--- config.mk ---
export PLATFORM = ihp-sg13g2
export DESIGN_NAME = comb_sweep_ctrl
export DESIGN_NICKNAME = d
export VERILOG_FILES = /design/src/rtl/comb_sweep_ctrl.sv
export SDC_FILE = /design/constraint.sdc
export NUM_CORES = 1
export LEC_CHECK = 0
export BUFFER_PORTS_ARGS = -buffer_cell sg13g2_buf_2
export CAP_MARGIN = 10
export CORE_ASPECT_RATIO = 0.8
export CORE_MARGIN = 22
export CORE_UTILIZATION = 30
export CTS_CLUSTER_SIZE = 6
export DETAILED_ROUTE_END_ITERATION = 7
export PLACE_DENSITY = 0.55
export SYNTH_ARGS = -nofsm -noshare
export SYNTH_HDL_FRONTEND = slang
export SYNTH_SLANG_ARGS = --single-unit
--- constraint.sdc ---
create_clock -name clk -period 1.6 [get_ports clk]
set_input_delay 0.24 -clock clk [delete_from_list [all_inputs] [get_ports clk]]
set_output_delay 0.24 -clock clk [all_outputs]
set_load 0.1 [all_outputs]
--- src/rtl/comb_sweep_ctrl.sv ---
// Built-in self-test sequencer for the 4-input block `comb`: walks all 16 input
// vectors, samples E after a settle time and checks the captured truth table.
//
// state  | meaning
// IDLE   | waiting for start; results of the last sweep held
// SETTLE | vector idx applied to A..D, waiting SETTLE_CYCLES for E to settle
// SAMPLE | E captured into truth_table[idx] and checked against expected_q
// DONE   | one-cycle done pulse; pass and outputs already final
module comb_sweep_ctrl #(
  parameter int SETTLE_CYCLES = 2
) (
  input  logic        clk,
  input  logic        rst_n,
  input  logic        start,
  input  logic        abort,
  input  logic [15:0] expected,
  input  logic        E,
  output logic        A,
  output logic        B,
  output logic        C,
  output logic        D,
  output logic        busy,
  output logic        done,
  output logic        pass,
  output logic [15:0] truth_table,
  output logic [4:0]  fail_count,
  output logic [3:0]  first_fail
);

  typedef enum logic [1:0] {IDLE, SETTLE, SAMPLE, DONE} state_t;

  localparam logic [3:0] SETTLE_LAST = 4'(SETTLE_CYCLES - 1);
  localparam state_t     STEP_STATE  = (SETTLE_CYCLES == 0) ? SAMPLE : SETTLE;

  state_t      state, state_d;
  logic [3:0]  idx, idx_d;
  logic [3:0]  cnt, cnt_d;
  logic [3:0]  vec_q, vec_d;
  logic [15:0] exp_q, exp_d;
  logic [15:0] tt_d;
  logic [4:0]  fc_d;
  logic [3:0]  ff_d;
  logic        pass_d, busy_d, done_d;

  assign {A, B, C, D} = vec_q;

  always_comb begin
    state_d = state;
    idx_d   = idx;
    cnt_d   = cnt;
    vec_d   = vec_q;
    exp_d   = exp_q;
    tt_d    = truth_table;
    fc_d    = fail_count;
    ff_d    = first_fail;
    pass_d  = pass;
    busy_d  = busy;
    done_d  = 1'b0;
    case (state)
      IDLE: begin
        if (start && !abort) begin
          exp_d   = expected;
          idx_d   = 4'd0;
          vec_d   = 4'd0;
          cnt_d   = 4'd0;
          tt_d    = 16'd0;
          fc_d    = 5'd0;
          ff_d    = 4'd0;
          pass_d  = 1'b0;
          busy_d  = 1'b1;
          state_d = STEP_STATE;
        end
      end
      SETTLE: begin
        if (abort) begin
          state_d = IDLE;
          busy_d  = 1'b0;
          vec_d   = 4'd0;
          pass_d  = 1'b0;
        end else begin
          cnt_d = cnt + 4'd1;
          if (cnt == SETTLE_LAST) state_d = SAMPLE;
        end
      end
      SAMPLE: begin
        if (abort) begin
          state_d = IDLE;
          busy_d  = 1'b0;
          vec_d   = 4'd0;
          pass_d  = 1'b0;
        end else begin
          tt_d[idx] = E;
          if (E != exp_q[idx]) begin
            fc_d = fail_count + 5'd1;
            if (fail_count == 5'd0) ff_d = idx;
          end
          // Final results are registered on entry to DONE so they are valid with the pulse.
          if (idx == 4'd15) begin
            state_d = DONE;
            done_d  = 1'b1;
            busy_d  = 1'b0;
            pass_d  = (tt_d == exp_q);
            vec_d   = 4'd0;
          end else begin
            idx_d   = idx + 4'd1;
            vec_d   = idx + 4'd1;
            cnt_d   = 4'd0;
            state_d = STEP_STATE;
          end
        end
      end
      DONE: state_d = IDLE;
      default: state_d = IDLE;
    endcase
  end

  always_ff @(posedge clk) begin
    if (!rst_n) begin
      state       <= IDLE;
      idx         <= 4'd0;
      cnt         <= 4'd0;
      vec_q       <= 4'd0;
      exp_q       <= 16'd0;
      truth_table <= 16'd0;
      fail_count  <= 5'd0;
      first_fail  <= 4'd0;
      pass        <= 1'b0;
      busy        <= 1'b0;
      done        <= 1'b0;
    end else begin
      state       <= state_d;
      idx         <= idx_d;
      cnt         <= cnt_d;
      vec_q       <= vec_d;
      exp_q       <= exp_d;
      truth_table <= tt_d;
      fail_count  <= fc_d;
      first_fail  <= ff_d;
      pass        <= pass_d;
      busy        <= busy_d;
      done        <= done_d;
    end
  end

endmodule

**Yosys cells after proc, flatten, opt, wreduce, memory -nomap -nowiden**

Cells that the tools add are included.
W data, S select, Z words.

- Register bits after elaboration: 58
- Output and inout bits: 32
- Word-level logic and storage cells: 95

- Add/subtract/negate cells: 3
- Order comparisons: 2
- Equality and inequality tests: 16
- Muxes and demuxes: 44
- Bitwise operators: 2
- Reduce and logical (&&, ||, !) cells: 17

Operator list:

| operator | number |
|---|---|
| $mux W4 | 12 |
| $mux W16 | 2 |
| $pmux W16 S2 | 1 |
| $pmux W4 S3 | 2 |
| $bwmux W16 | 1 |
| $eq A16 B16 Y1 | 1 |
| $pmux W4 S2 | 2 |
| $mux W5 | 3 |
| $ne A2 B2 Y1 const B | 7 |
| $reduce_and A4 Y1 | 3 |
| $mux W1 | 10 |
| $mux W2 | 5 |
| $pmux W5 S2 | 1 |
| $reduce_and A5 Y1 | 2 |
| $add A4 B1 Y4 const B | 2 |
| $pmux W2 S4 | 1 |
| $ne A3 B3 Y1 const B | 2 |
| $pmux W1 S3 | 2 |
| $reduce_and A3 Y1 | 2 |
| $add A5 B1 Y5 const B | 1 |
| $logic_not A5 Y1 | 1 |
| $lt A4 B5 Y1 const B | 1 |
| $bmux W1 S4 | 1 |
| $demux W1 S4 | 1 |
| 14 further kinds | 18 |

**Logic depth before layout (Yosys ltp)**

Gate-level depths: netlist of the first run.

- Depth after elaboration: 9
- Mapped depth: 9
- Mapped depth without buffers: 6

**Least setup slack after synthesis of the first run**

No wires, ideal clock.

- Path type: reg-to-reg
- Start: reg idx[1]
- End: reg fail_count[4]
- Library setup time: 122 ps
- Arrival: 1258 ps
- Data required time: 1478 ps
- Path slack: 221 ps
- Stages on the path, launching flop included: 9
- Cells stage by stage: dfrbpq_1 -> buf_16 -> mux4_1 -> mux4_1 -> xnor2_1 -> buf_8 -> nand4_1 -> mux2_1 -> nand2_2

- Word-level cells in the longest chain between the ends: 5

RTL lines:

| what | line | text |
|---|---|---|
| start: declaration | 36 | `logic [3:0] idx, idx_d;` |
| start signal: assignment | 132 | `idx <= idx_d;` |
| $bmux W1 S4 | 93 | `if (E != exp_q[idx]) begin` |
| $mux W1 (implied by the code) | 93 |  |
| $ne A1 B1 Y1 | 93 |  |
| $ne A2 B2 Y1 (no line) | - |  |
| $reduce_and A4 Y1 (no line) | - |  |
| end signal: assignment | 125 | `fail_count <= 5'd0;` |
| end signal: assignment | 137 | `fail_count <= fc_d;` |
| end: declaration | 26 | `output logic [4:0] fail_count,` |

Every way passes these cells. The select of a mux whose other input is x is not followed.
A chain may end at the register's enable or synchronous reset.

**Worst setup path in the final report of the first run**

- Start: reg idx[2]
- End: reg pass

- Word-level cells in the longest chain between the ends: 9
- Elaborated cells between the ends (all ways): 13
- Classes of those cells: order compare: 2; eq/ne: 3; mux: 6; reduce/logical: 2

RTL lines:

| what | line | text |
|---|---|---|
| $lt A4 B5 Y1 (implied by the code) or $ge A4 B1 Y1 (tied branches) | 92 | `tt_d[idx] = E;` |
| $logic_and A1 B1 Y1 (implied by the code) | 92 |  |
| $mux W1 (implied by the code) | 92 |  |
| $demux W1 S4 | 92 |  |
| $bwmux W16 | 92 |  |
| $eq A16 B16 Y1 | 102 | `pass_d = (tt_d == exp_q);` |
| $mux W1 | 98 | `if (idx == 4'd15) begin` |
| $mux W1 | 86 | `if (abort) begin` |
| $pmux W1 S3 | 59 | `case (state)` |
| end signal: assignment | 139 | `pass <= pass_d;` |
| end: declaration | 24 | `output logic pass,` |

Several ways; a longest one is shown, not always the timed one. The select of a mux whose other input is x is not followed.

==> reports/results.txt, run 1 <==
Status = finished with violations
Failing checks = fanout limit
Vert. Die Dim = 175 microns
H-Tree Depth = 4
Sequential Power Share = 47.2%
Routed WL = 15000 microns
Initial DRC Count = 138
Min-Delay Endpoint = exp_q[4]
P_int = 3560 uW
Clock power share = 48.7%
PortBufs = 52
Fmax = 0.668 GHz
Post-DP HPWL = 12100 microns
Final Wtd Congestion = 0.490
NumNets Final = 586
Final ANT Viol Nets = 0
CTS Root Cell = buf_8
HP Start = expected[4]
Diodes inserted = 0
Well tap count = 0
Sw power = 705 uW
Post-Syn Area = 6460 sq um
Leading area contributor after synthesis = dfrbpq_1
CTS tree = built
Initial antenna violation count = 0
Hold Fails Final Rpt = 0
Post-Syn Instances = 425
Final setup viols = 0
GRT Util Overall = 5.61%
TNS Setup = 0 ps
Share of cells above drive strength 1 = 14.9%
Combinational share of power = 4.1%
DR pass1 iterations = 4
Reg2reg end = pass
Crit path DAT = 1660 ps
Routed length on Metal4 = 352 microns
Vias per cell = 5.94
CTS sink cnt = 58
Tot Pwr = 4270 uW
Largest net degree at the start of global routing = 17
Metal2 WL = 7150 microns
Slowest cell delay on critical path = 270 ps
Max Slew Vio Count = 0
Die Area = 36500 sq um
Worst hold path class = in -> reg
Routed Metal3 length = 7460 microns
Switching portion of total power = 16.5%
Cell leakage power = 0.845 uW
Cell Rows = 34
Worst-Skew Late Latency = 290 ps
Fin crit period = 1500 ps
Seq cells post-synth = 58
Worst slew margin = 88.2%
DR DRC count = 0
Hold path cells = 3
Vias post-DR = 3380
Max VDD drop = 4.84 mV
Clock buffer count from CTS = 17
Max-fanout violation count = 1
Crit path cell chain = buf_1, nand2b_2, o21ai_1, a21oi_1, nor4_1, nand4_1, o21ai_1
R2r setup slk = 100 ps
Mapped Avg Cell Area = 15.2 sq um
Yosys warns = 1
Max clock buf depth = 2
Reg2reg start = idx[2]
First-pass GRT wire length = 22900 microns
Worst-path maximum fanout = 7
RSZ-0062 raised after global routing = no
Grt ovf = 0
Setup Crit Path Kind = reg -> reg
Critical Path RT = 1760 ps
DR WL/cell = 26.3 microns
Slowest CP cell = dfrbpq_1
Most numerous cell on the critical path = o21ai_1
Seq/Total Area, Yosys = 44.0%
Worst-Margin Slew = 295 ps
Synth area leaders = dfrbpq_1 44%, nor2_1 5.7%, a21oi_1 5.5%
Clock transition at the registers of the reported paths = 30 ps
Layout area overhead = 25.2%
Starting density of the core = 30.7%
Synth cell types = 37
Element type at the critical path start = register
Via count of the first global-routing pass = 3457
Worst clock skew = 2.61 ps
I/O pins = 53
Final Util = 38.4%
Max Cap Viol = 0
Final Cycle Share = 93.6%
Yosys top cell area share = 44.0%
R2r worst-path depth = 7
Power Dens Cells = 528 nW/um^2
Core area = 21000 sq um
Crit path capture type = register
Die W = 208 microns
[power groups by stage]
stage	Clock (uW)	Sequential, uW	Combinational [uW]
floorplan	0	2030	112
detailed placement	0	2030	171
finish	2080	2010	177
global route	2170	2010	196
global placement	0	2030	169
CTS	2110	2010	172
[per-layer routing]
| metal | vias up | track usage (%) | share of wire (%) |
|---|---|---|---|
| Metal5 | - | 0 | 0.14 |
| Metal4 | 5 | 0 | 2.3 |
| Metal3 | 75 | 10.3 | 50 |
| Metal2 | 1527 | 12.4 | 48 |
| Metal1 | 1773 | - | - |
[cells in the mapped netlist]
cell	n
dfrbpq_1	58
nor2_1	51
nand2_1	42
a21oi_1	39
o21ai_1	39
nand3_1	37
a22oi_1	27
buf_1	18
inv_1	10
nor3_1	9
and2_1	8
and3_1	8
nand2b_1	7
nor2b_1	7
a21o_1	6
buf_8	6
buf_2	5
mux4_1	5
nor4_1	5
mux2_1	4
nand4_1	4
or2_1	4
nand2b_2	3
or3_1	3
xnor2_1	3
xor2_1	3
nand2_2	2
nor2_2	2
nor2b_2	2
and4_1	1
buf_16	1
buf_4	1
inv_2	1
nand3b_1	1
nor4_2	1
or4_1	1
tiehi	1
[worst max-delay path by stage]
stage	from	to	slack [ps]	cells after the start
2_1_floorplan	idx[1]	fail_count[4]	220	8
3_3_place_gp	idx[1]	pass	60	7
3_5_place_dp	idx[1]	pass	20	7
4_1_cts	idx[1]	pass	5	7
5_1_grt	idx[0]	pass	20	7
6_report	idx[2]	pass	100	7
[cell type report]
type                       count  area [sq um]
fill                        1365         13000
sequential                    58          2840
clock inverter                 6          32.7
multi-input combinational    324          3170
inverter                      11          61.7
clock buffer                  17           749
timing repair buffer          95           806
tie                           58           421
[layout by cell type, fill, tap and decap left out, drive strengths merged, types with 10 or more instances in the layout]
cell / count
buf: 112
nand2: 44
nand3: 37
dfrbpq: 58
a21oi: 39
inv: 17
a22oi: 27
nand2b: 10
nor2: 53
o21ai: 39
tiehi: 58
[cells by family after synthesis]
logic type | share of synthesized area (%)
flip-flops | 44.0
buffers and inverters | 6.80
other | 0.112
AND/OR/NAND/NOR | 27.0
AO/OA/AOI/OAI | 16.7
multiplexers | 4.07
XOR/XNOR | 1.35
[timing repair]
item	4_1_cts	5_1_grt
hold endpoints to repair	0	0
setup buffers	0	2
resized for setup	0	2
setup endpoints to repair	0	6
hold buffers	0	0
[per-stage QoR]
stage               std cells  hold slack (ps)  instance area [sq um]  worst slack (ps)
global placement          544              295                   7280              60.6
CTS                       567              110                   8060              5.20
floorplan                 482              287                   6870               221
detailed placement        544              289                   7280              21.3
global route              569              110                   8080              15.5
finish                    569              124                   8080               102
[state kept, by name, summed over array words and instances, names as in the netlist]
| name | cells |
|---|---|
| first_fail | 4 |
| idx | 4 |
| vec_q | 4 |
| busy | 1 |
| fail_count | 5 |
| exp_q | 16 |
| truth_table | 16 |
| cnt | 4 |
| done | 1 |
| pass | 1 |
| state | 2 |
[critical path: cells and delay by family (launching register included)]
| family | cells | cell delay, ps |
|---|---|---|
| and+or+nand+nor | 3 | 510 |
| AOI/OAI and AO/OA | 3 | 440 |
| DFF | 1 | 270 |
| buffers and inverters | 1 | 150 |
Power figures use the tool's default switching activity.
==> run 2: changes to the inputs <==
CORE_ASPECT_RATIO = 0.5   (was 0.8)
GPL_TIMING_DRIVEN = 0   (was not set)
==> reports/results.txt, run 2 (synthesis results as in run 1) <==
Status = finished with violations
Failing checks = fanout limit
Setup Crit Path Kind = reg -> reg
Switching portion of total power = 16.5%
Vert. Die Dim = 148 microns
Crit path cell chain = buf_8, buf_8, buf_8, buf_4, nor2b_2, nand3_1, and3_1, nor4_2, nand4_1, o21ai_1
Worst hold path class = in -> reg
Initial antenna violation count = 0
Largest registers = exp_q: 16 flops, truth_table: 16 flops, fail_count: 5 flops
Register area = 2840 sq um
Final-layout fill cell count = 1375
CP delay by family, top = simple AND/OR/NAND/NOR gates
WHS = 117 ps
Worst-path maximum fanout = 8
Area of the multi-input gates = 3240 sq um
Critical Path RT = 1770 ps
Dpl cell area = 7510 sq um
Layout area overhead = 33.2%
Max VDD drop = 11.2 mV
Die W = 251 microns
TNS Setup = 0 ps
Max clock buf depth = 2
Power Dens Cells = 498 nW/um^2
Sequential Power Share = 46.9%
CTS sink cnt = 58
Design area = 8600 sq um
GRT Util Overall = 5.81%
Die Area = 37200 sq um
H-Tree Depth = 4
CTS tree = built
Largest net degree at the start of global routing = 17
Routed WL = 15800 microns
Clock power share = 48.3%
Element type at the critical path start = register
Crit path DAT = 1730 ps
Final setup viols = 0
I/O pins = 53
Core area = 21200 sq um
Grt ovf = 0
Cell leakage power = 0.827 uW
Slowest CP cell = nand4_1
DR DRC count = 0
NumNets Final = 616
Hold buffer count at cts = 0
Clock transition at the registers of the reported paths = 30 ps
PortBufs = 50
Sw power = 706 uW
Worst-Margin Slew = 266 ps
Worst slew margin = 89.4%
Post-Place Worst Slack = -495 ps
DR pass1 iterations = 4
Vias per cell = 5.73
Hold Fails Final Rpt = 0
Max Cap Viol = 0
Worst-Skew Late Latency = 300 ps
Share of cells above drive strength 1 = 19.4%
Post-DP HPWL = 12400 microns
Slowest cell delay on critical path = 220 ps
Commonest cells after routing, fill and taps aside = 61 x buf_2, 58 x tiehi, 57 x dfrbpq_1
Fin crit period = 1560 ps
P_int = 3580 uW
Max Slew Vio Count = 0
Fmax = 0.640 GHz
Most numerous cell on the critical path = buf_8
Vias post-DR = 3433
Final ANT Viol Nets = 0
Buf/Inv on CP = 4
Initial DRC Count = 143
Cell Rows = 27
Final Wtd Congestion = 0.479
RSZ-0062 raised after global routing = yes
Tot Pwr = 4290 uW
CTS Root Cell = buf_8
DR WL/cell = 26.3 microns
Well tap count = 0
Crit path capture type = register
Starting density of the core = 30.5%
Combinational share of power = 4.8%
Via count of the first global-routing pass = 3575
Worst clock skew = 7.81 ps
Diodes inserted = 0
Clock buffer count from CTS = 17
Max-fanout violation count = 1
Final WS setup = 37.0 ps
Commonest non-fill, non-tap cell in the layout = buf_2
First-pass GRT wire length = 23900 microns
Final Cycle Share = 97.7%
## run 2: changes by cell type in the layout (fill, tap and decap cells not counted), sizes merged
cell	previous run	this run
buf	112	142
## run 2: final cells by class
| class | instances | area share [%] |
|---|---|---|
| Buffer | 30 | 3.86 |
| Clock buffer | 17 | 8.71 |
| Clock inverter | 6 | 0.380 |
| Inverter | 11 | 0.717 |
| Multi-Input combinational cell | 324 | 37.6 |
| Sequential cell | 58 | 33.1 |
| Tie cell | 58 | 4.90 |
| Timing Repair Buffer | 95 | 10.7 |
## run 2: worst reg2reg max path, stage by stage (launching register included)
cell and delay [ps]:
dfrbpq_1 180, buf_8 80, buf_8 80, buf_8 80
buf_4 90, nor2b_2 100, nand3_1 180, and3_1 140
nor4_2 150, nand4_1 220, o21ai_1 130
## run 2: power groups by stage
stage / registers, uW / logic, uW / clock network (uW)
after detailed placement: 2030 / 187 / 0
after floorplan: 2030 / 112 / 0
after global routing: 2010 / 228 / 2180
after CTS: 2010 / 191 / 2110
after global placement: 2030 / 177 / 0
final: 2010 / 205 / 2070
## run 2: timing repair
item | CTS | global route
pin swaps | 6 | 16
gates resized for setup | 20 | 16
setup buffers | 10 | 10
setup endpoints to repair | 14 | 16
cloned | 0 | 0
## run 2: metal layers
metal	routed length (microns)	GRT usage, %	vias up
Metal5	0	0	-
Metal4	238	0	0
Metal1	-	-	1845
Metal2	8110	13.0	1538
Metal3	7400	10.5	50
## run 2: per-stage QoR
stage / std cells / util, %
after floorplan: 482 / -
after global placement: 532 / 34.6
after detailed placement: 557 / 35.5
after CTS: 590 / 40.0
after global routing: 599 / 40.6
final: 599 / 40.6
## run 2: worst paths after layout
check / from / to / slack (ps) / depth (start not counted)
worst min register to register: pass / pass / 290 / 2
worst max register to register: idx[2] / pass / 40 / 10
worst min-delay path: expected[11] / exp_q[11] / 120 / 3
worst max-delay path: idx[2] / pass / 40 / 10
==> run 3: changes to the inputs <==
CORE_UTILIZATION = 45   (was 30)
PLACE_DENSITY = 0.74   (was 0.55)
==> reports/results.txt, run 3 (synthesis results as in run 1) <==
Initial DRC Count = 186
Worst clock skew = 6.64 ps
R2r worst-path depth = 9
Power Dens Cells = 496 nW/um^2
Status = finished with violations
Tot Pwr = 4260 uW
Critical Path RT = 1770 ps
Share of cells above drive strength 1 = 18.8%
Hold Fails Final Rpt = 0
DR DRC count = 0
Via count of the first global-routing pass = 3539
Buf/Inv on CP = 3
I/O pins = 53
Critical path depth = 9
Cell leakage power = 0.390 uW
CTS tree = built
Final-layout fill cell count = 770
CP delay by family, top = multiplexers
Crit path cell chain = buf_16, mux4_1, mux4_1, xnor2_1, buf_8, buf_8, and2_1, nand3_1, a22oi_1
Clock buffer count from CTS = 17
NumNets Final = 618
Setup Crit Path Kind = reg -> reg
H-Tree Depth = 4
Die Area = 27500 sq um
Max clock buf depth = 2
Worst hold path class = in -> reg
Max VDD drop = 4.85 mV
Final setup viols = 0
CTS Root Cell = buf_8
Commonest cells after routing, fill and taps aside = 58 x buf_2, 58 x tiehi, 57 x dfrbpq_1
Routed WL = 15200 microns
Slowest CP cell = mux4_1
Largest registers = exp_q: 16 flops, truth_table: 16 flops, fail_count: 5 flops
Fin crit period = 1570 ps
Max Cap Viol = 0
Vias per cell = 5.86
Fmax = 0.635 GHz
Grt ovf = 0
RSZ-0062 raised after global routing = yes
Dpl cell area = 7510 sq um
Initial antenna violation count = 0
Vias post-DR = 3524
Layout area overhead = 33.1%
Core area = 14100 sq um
Die W = 213 microns
Final ANT Viol Nets = 0
DR WL/cell = 25.2 microns
First-pass GRT wire length = 22900 microns
Clock transition at the registers of the reported paths = 30 ps
Worst-path maximum fanout = 8
Worst-Margin Slew = 266 ps
Max-fanout violation count = 1
Post-DP HPWL = 11300 microns
Max Slew Vio Count = 0
Crit path DAT = 1740 ps
Starting density of the core = 46.0%
CTS sink cnt = 58
Worst-Skew Late Latency = 290 ps
DR pass1 iterations = 4
Crit path capture type = register
Largest net degree at the start of global routing = 17
GRT Util Overall = 7.49%
Cell Rows = 22
Element type at the critical path start = register
Diodes inserted = 0
Final Wtd Congestion = 0.514
Final Cycle Share = 98.4%
PortBufs = 50
Worst slew margin = 89.4%
Well tap count = 0
Slowest cell delay on critical path = 240 ps
Failing checks = fanout limit
Design area = 8590 sq um
Hold path cells = 3
Vert. Die Dim = 129 microns
[run 3: layout make-up]
cell class | instances | area [sq um] | share of cell area, %
multi-input combinational | 324 | 3250 | 37.8
sequential | 58 | 2840 | 33.1
clock buffer | 17 | 749 | 8.72
clock inverter | 6 | 32.7 | 0.380
inverter | 11 | 61.7 | 0.718
buffer | 30 | 332 | 3.86
timing repair buffer | 97 | 907 | 10.6
tie | 58 | 421 | 4.90
[run 3: metal layers]
metal   vias to the layer above  track usage [%]  wire length [microns]
Metal5                        -                0                     73
Metal4                        5            0.204                    733
Metal3                      120             12.6                   6860
Metal2                     1555             17.9                   7510
Metal1                     1844                -                      -
[run 3: timing repair]
| item | in CTS | in global routing |
|---|---|---|
| resized for setup | 14 | 19 |
| pin swaps | 4 | 15 |
| hold buffers | 0 | 0 |
| endpoints found under the setup margin | 13 | 17 |
| setup buffers | 11 | 12 |
[run 3: through the flow]
| stage | util, % | instances | hold WS, ps | TNS [ps] | worst slack, ps |
|---|---|---|---|---|---|
| after detailed placement | 53.4 | 557 | 300 | -2910 | -425 |
| after floorplan | - | 482 | 287 | 0 | 221 |
| final | 61.2 | 601 | 125 | 0 | 26.2 |
| after global routing | 61.2 | 601 | 103 | -57.7 | -24.4 |
| after CTS | 60.0 | 591 | 92.3 | 0 | 1.96 |
| after global placement | 52.1 | 532 | 283 | 0 | 132 |
[run 3: worst paths after layout]
check	start	to	slack, ps
max	idx[1]	fail_count[3]	30
min	expected[9]	exp_q[9]	130
max reg2reg	idx[1]	fail_count[3]	30
min reg2reg	first_fail[1]	first_fail[1]	300
[run 3: worst reg2reg max path: stages (launching register included)]
cell,delay (ps)
dfrbpq_2,210
buf_16,90
mux4_1,240
mux4_1,240
xnor2_1,190
buf_8,130
buf_8,80
and2_1,110
nand3_1,90
a22oi_1,80
[run 3: power by group]
group          switching (uW)  internal, uW  total [uW]
clock network             549          1500        2050
logic                     126          73.3         200
registers                16.6          1990        2010
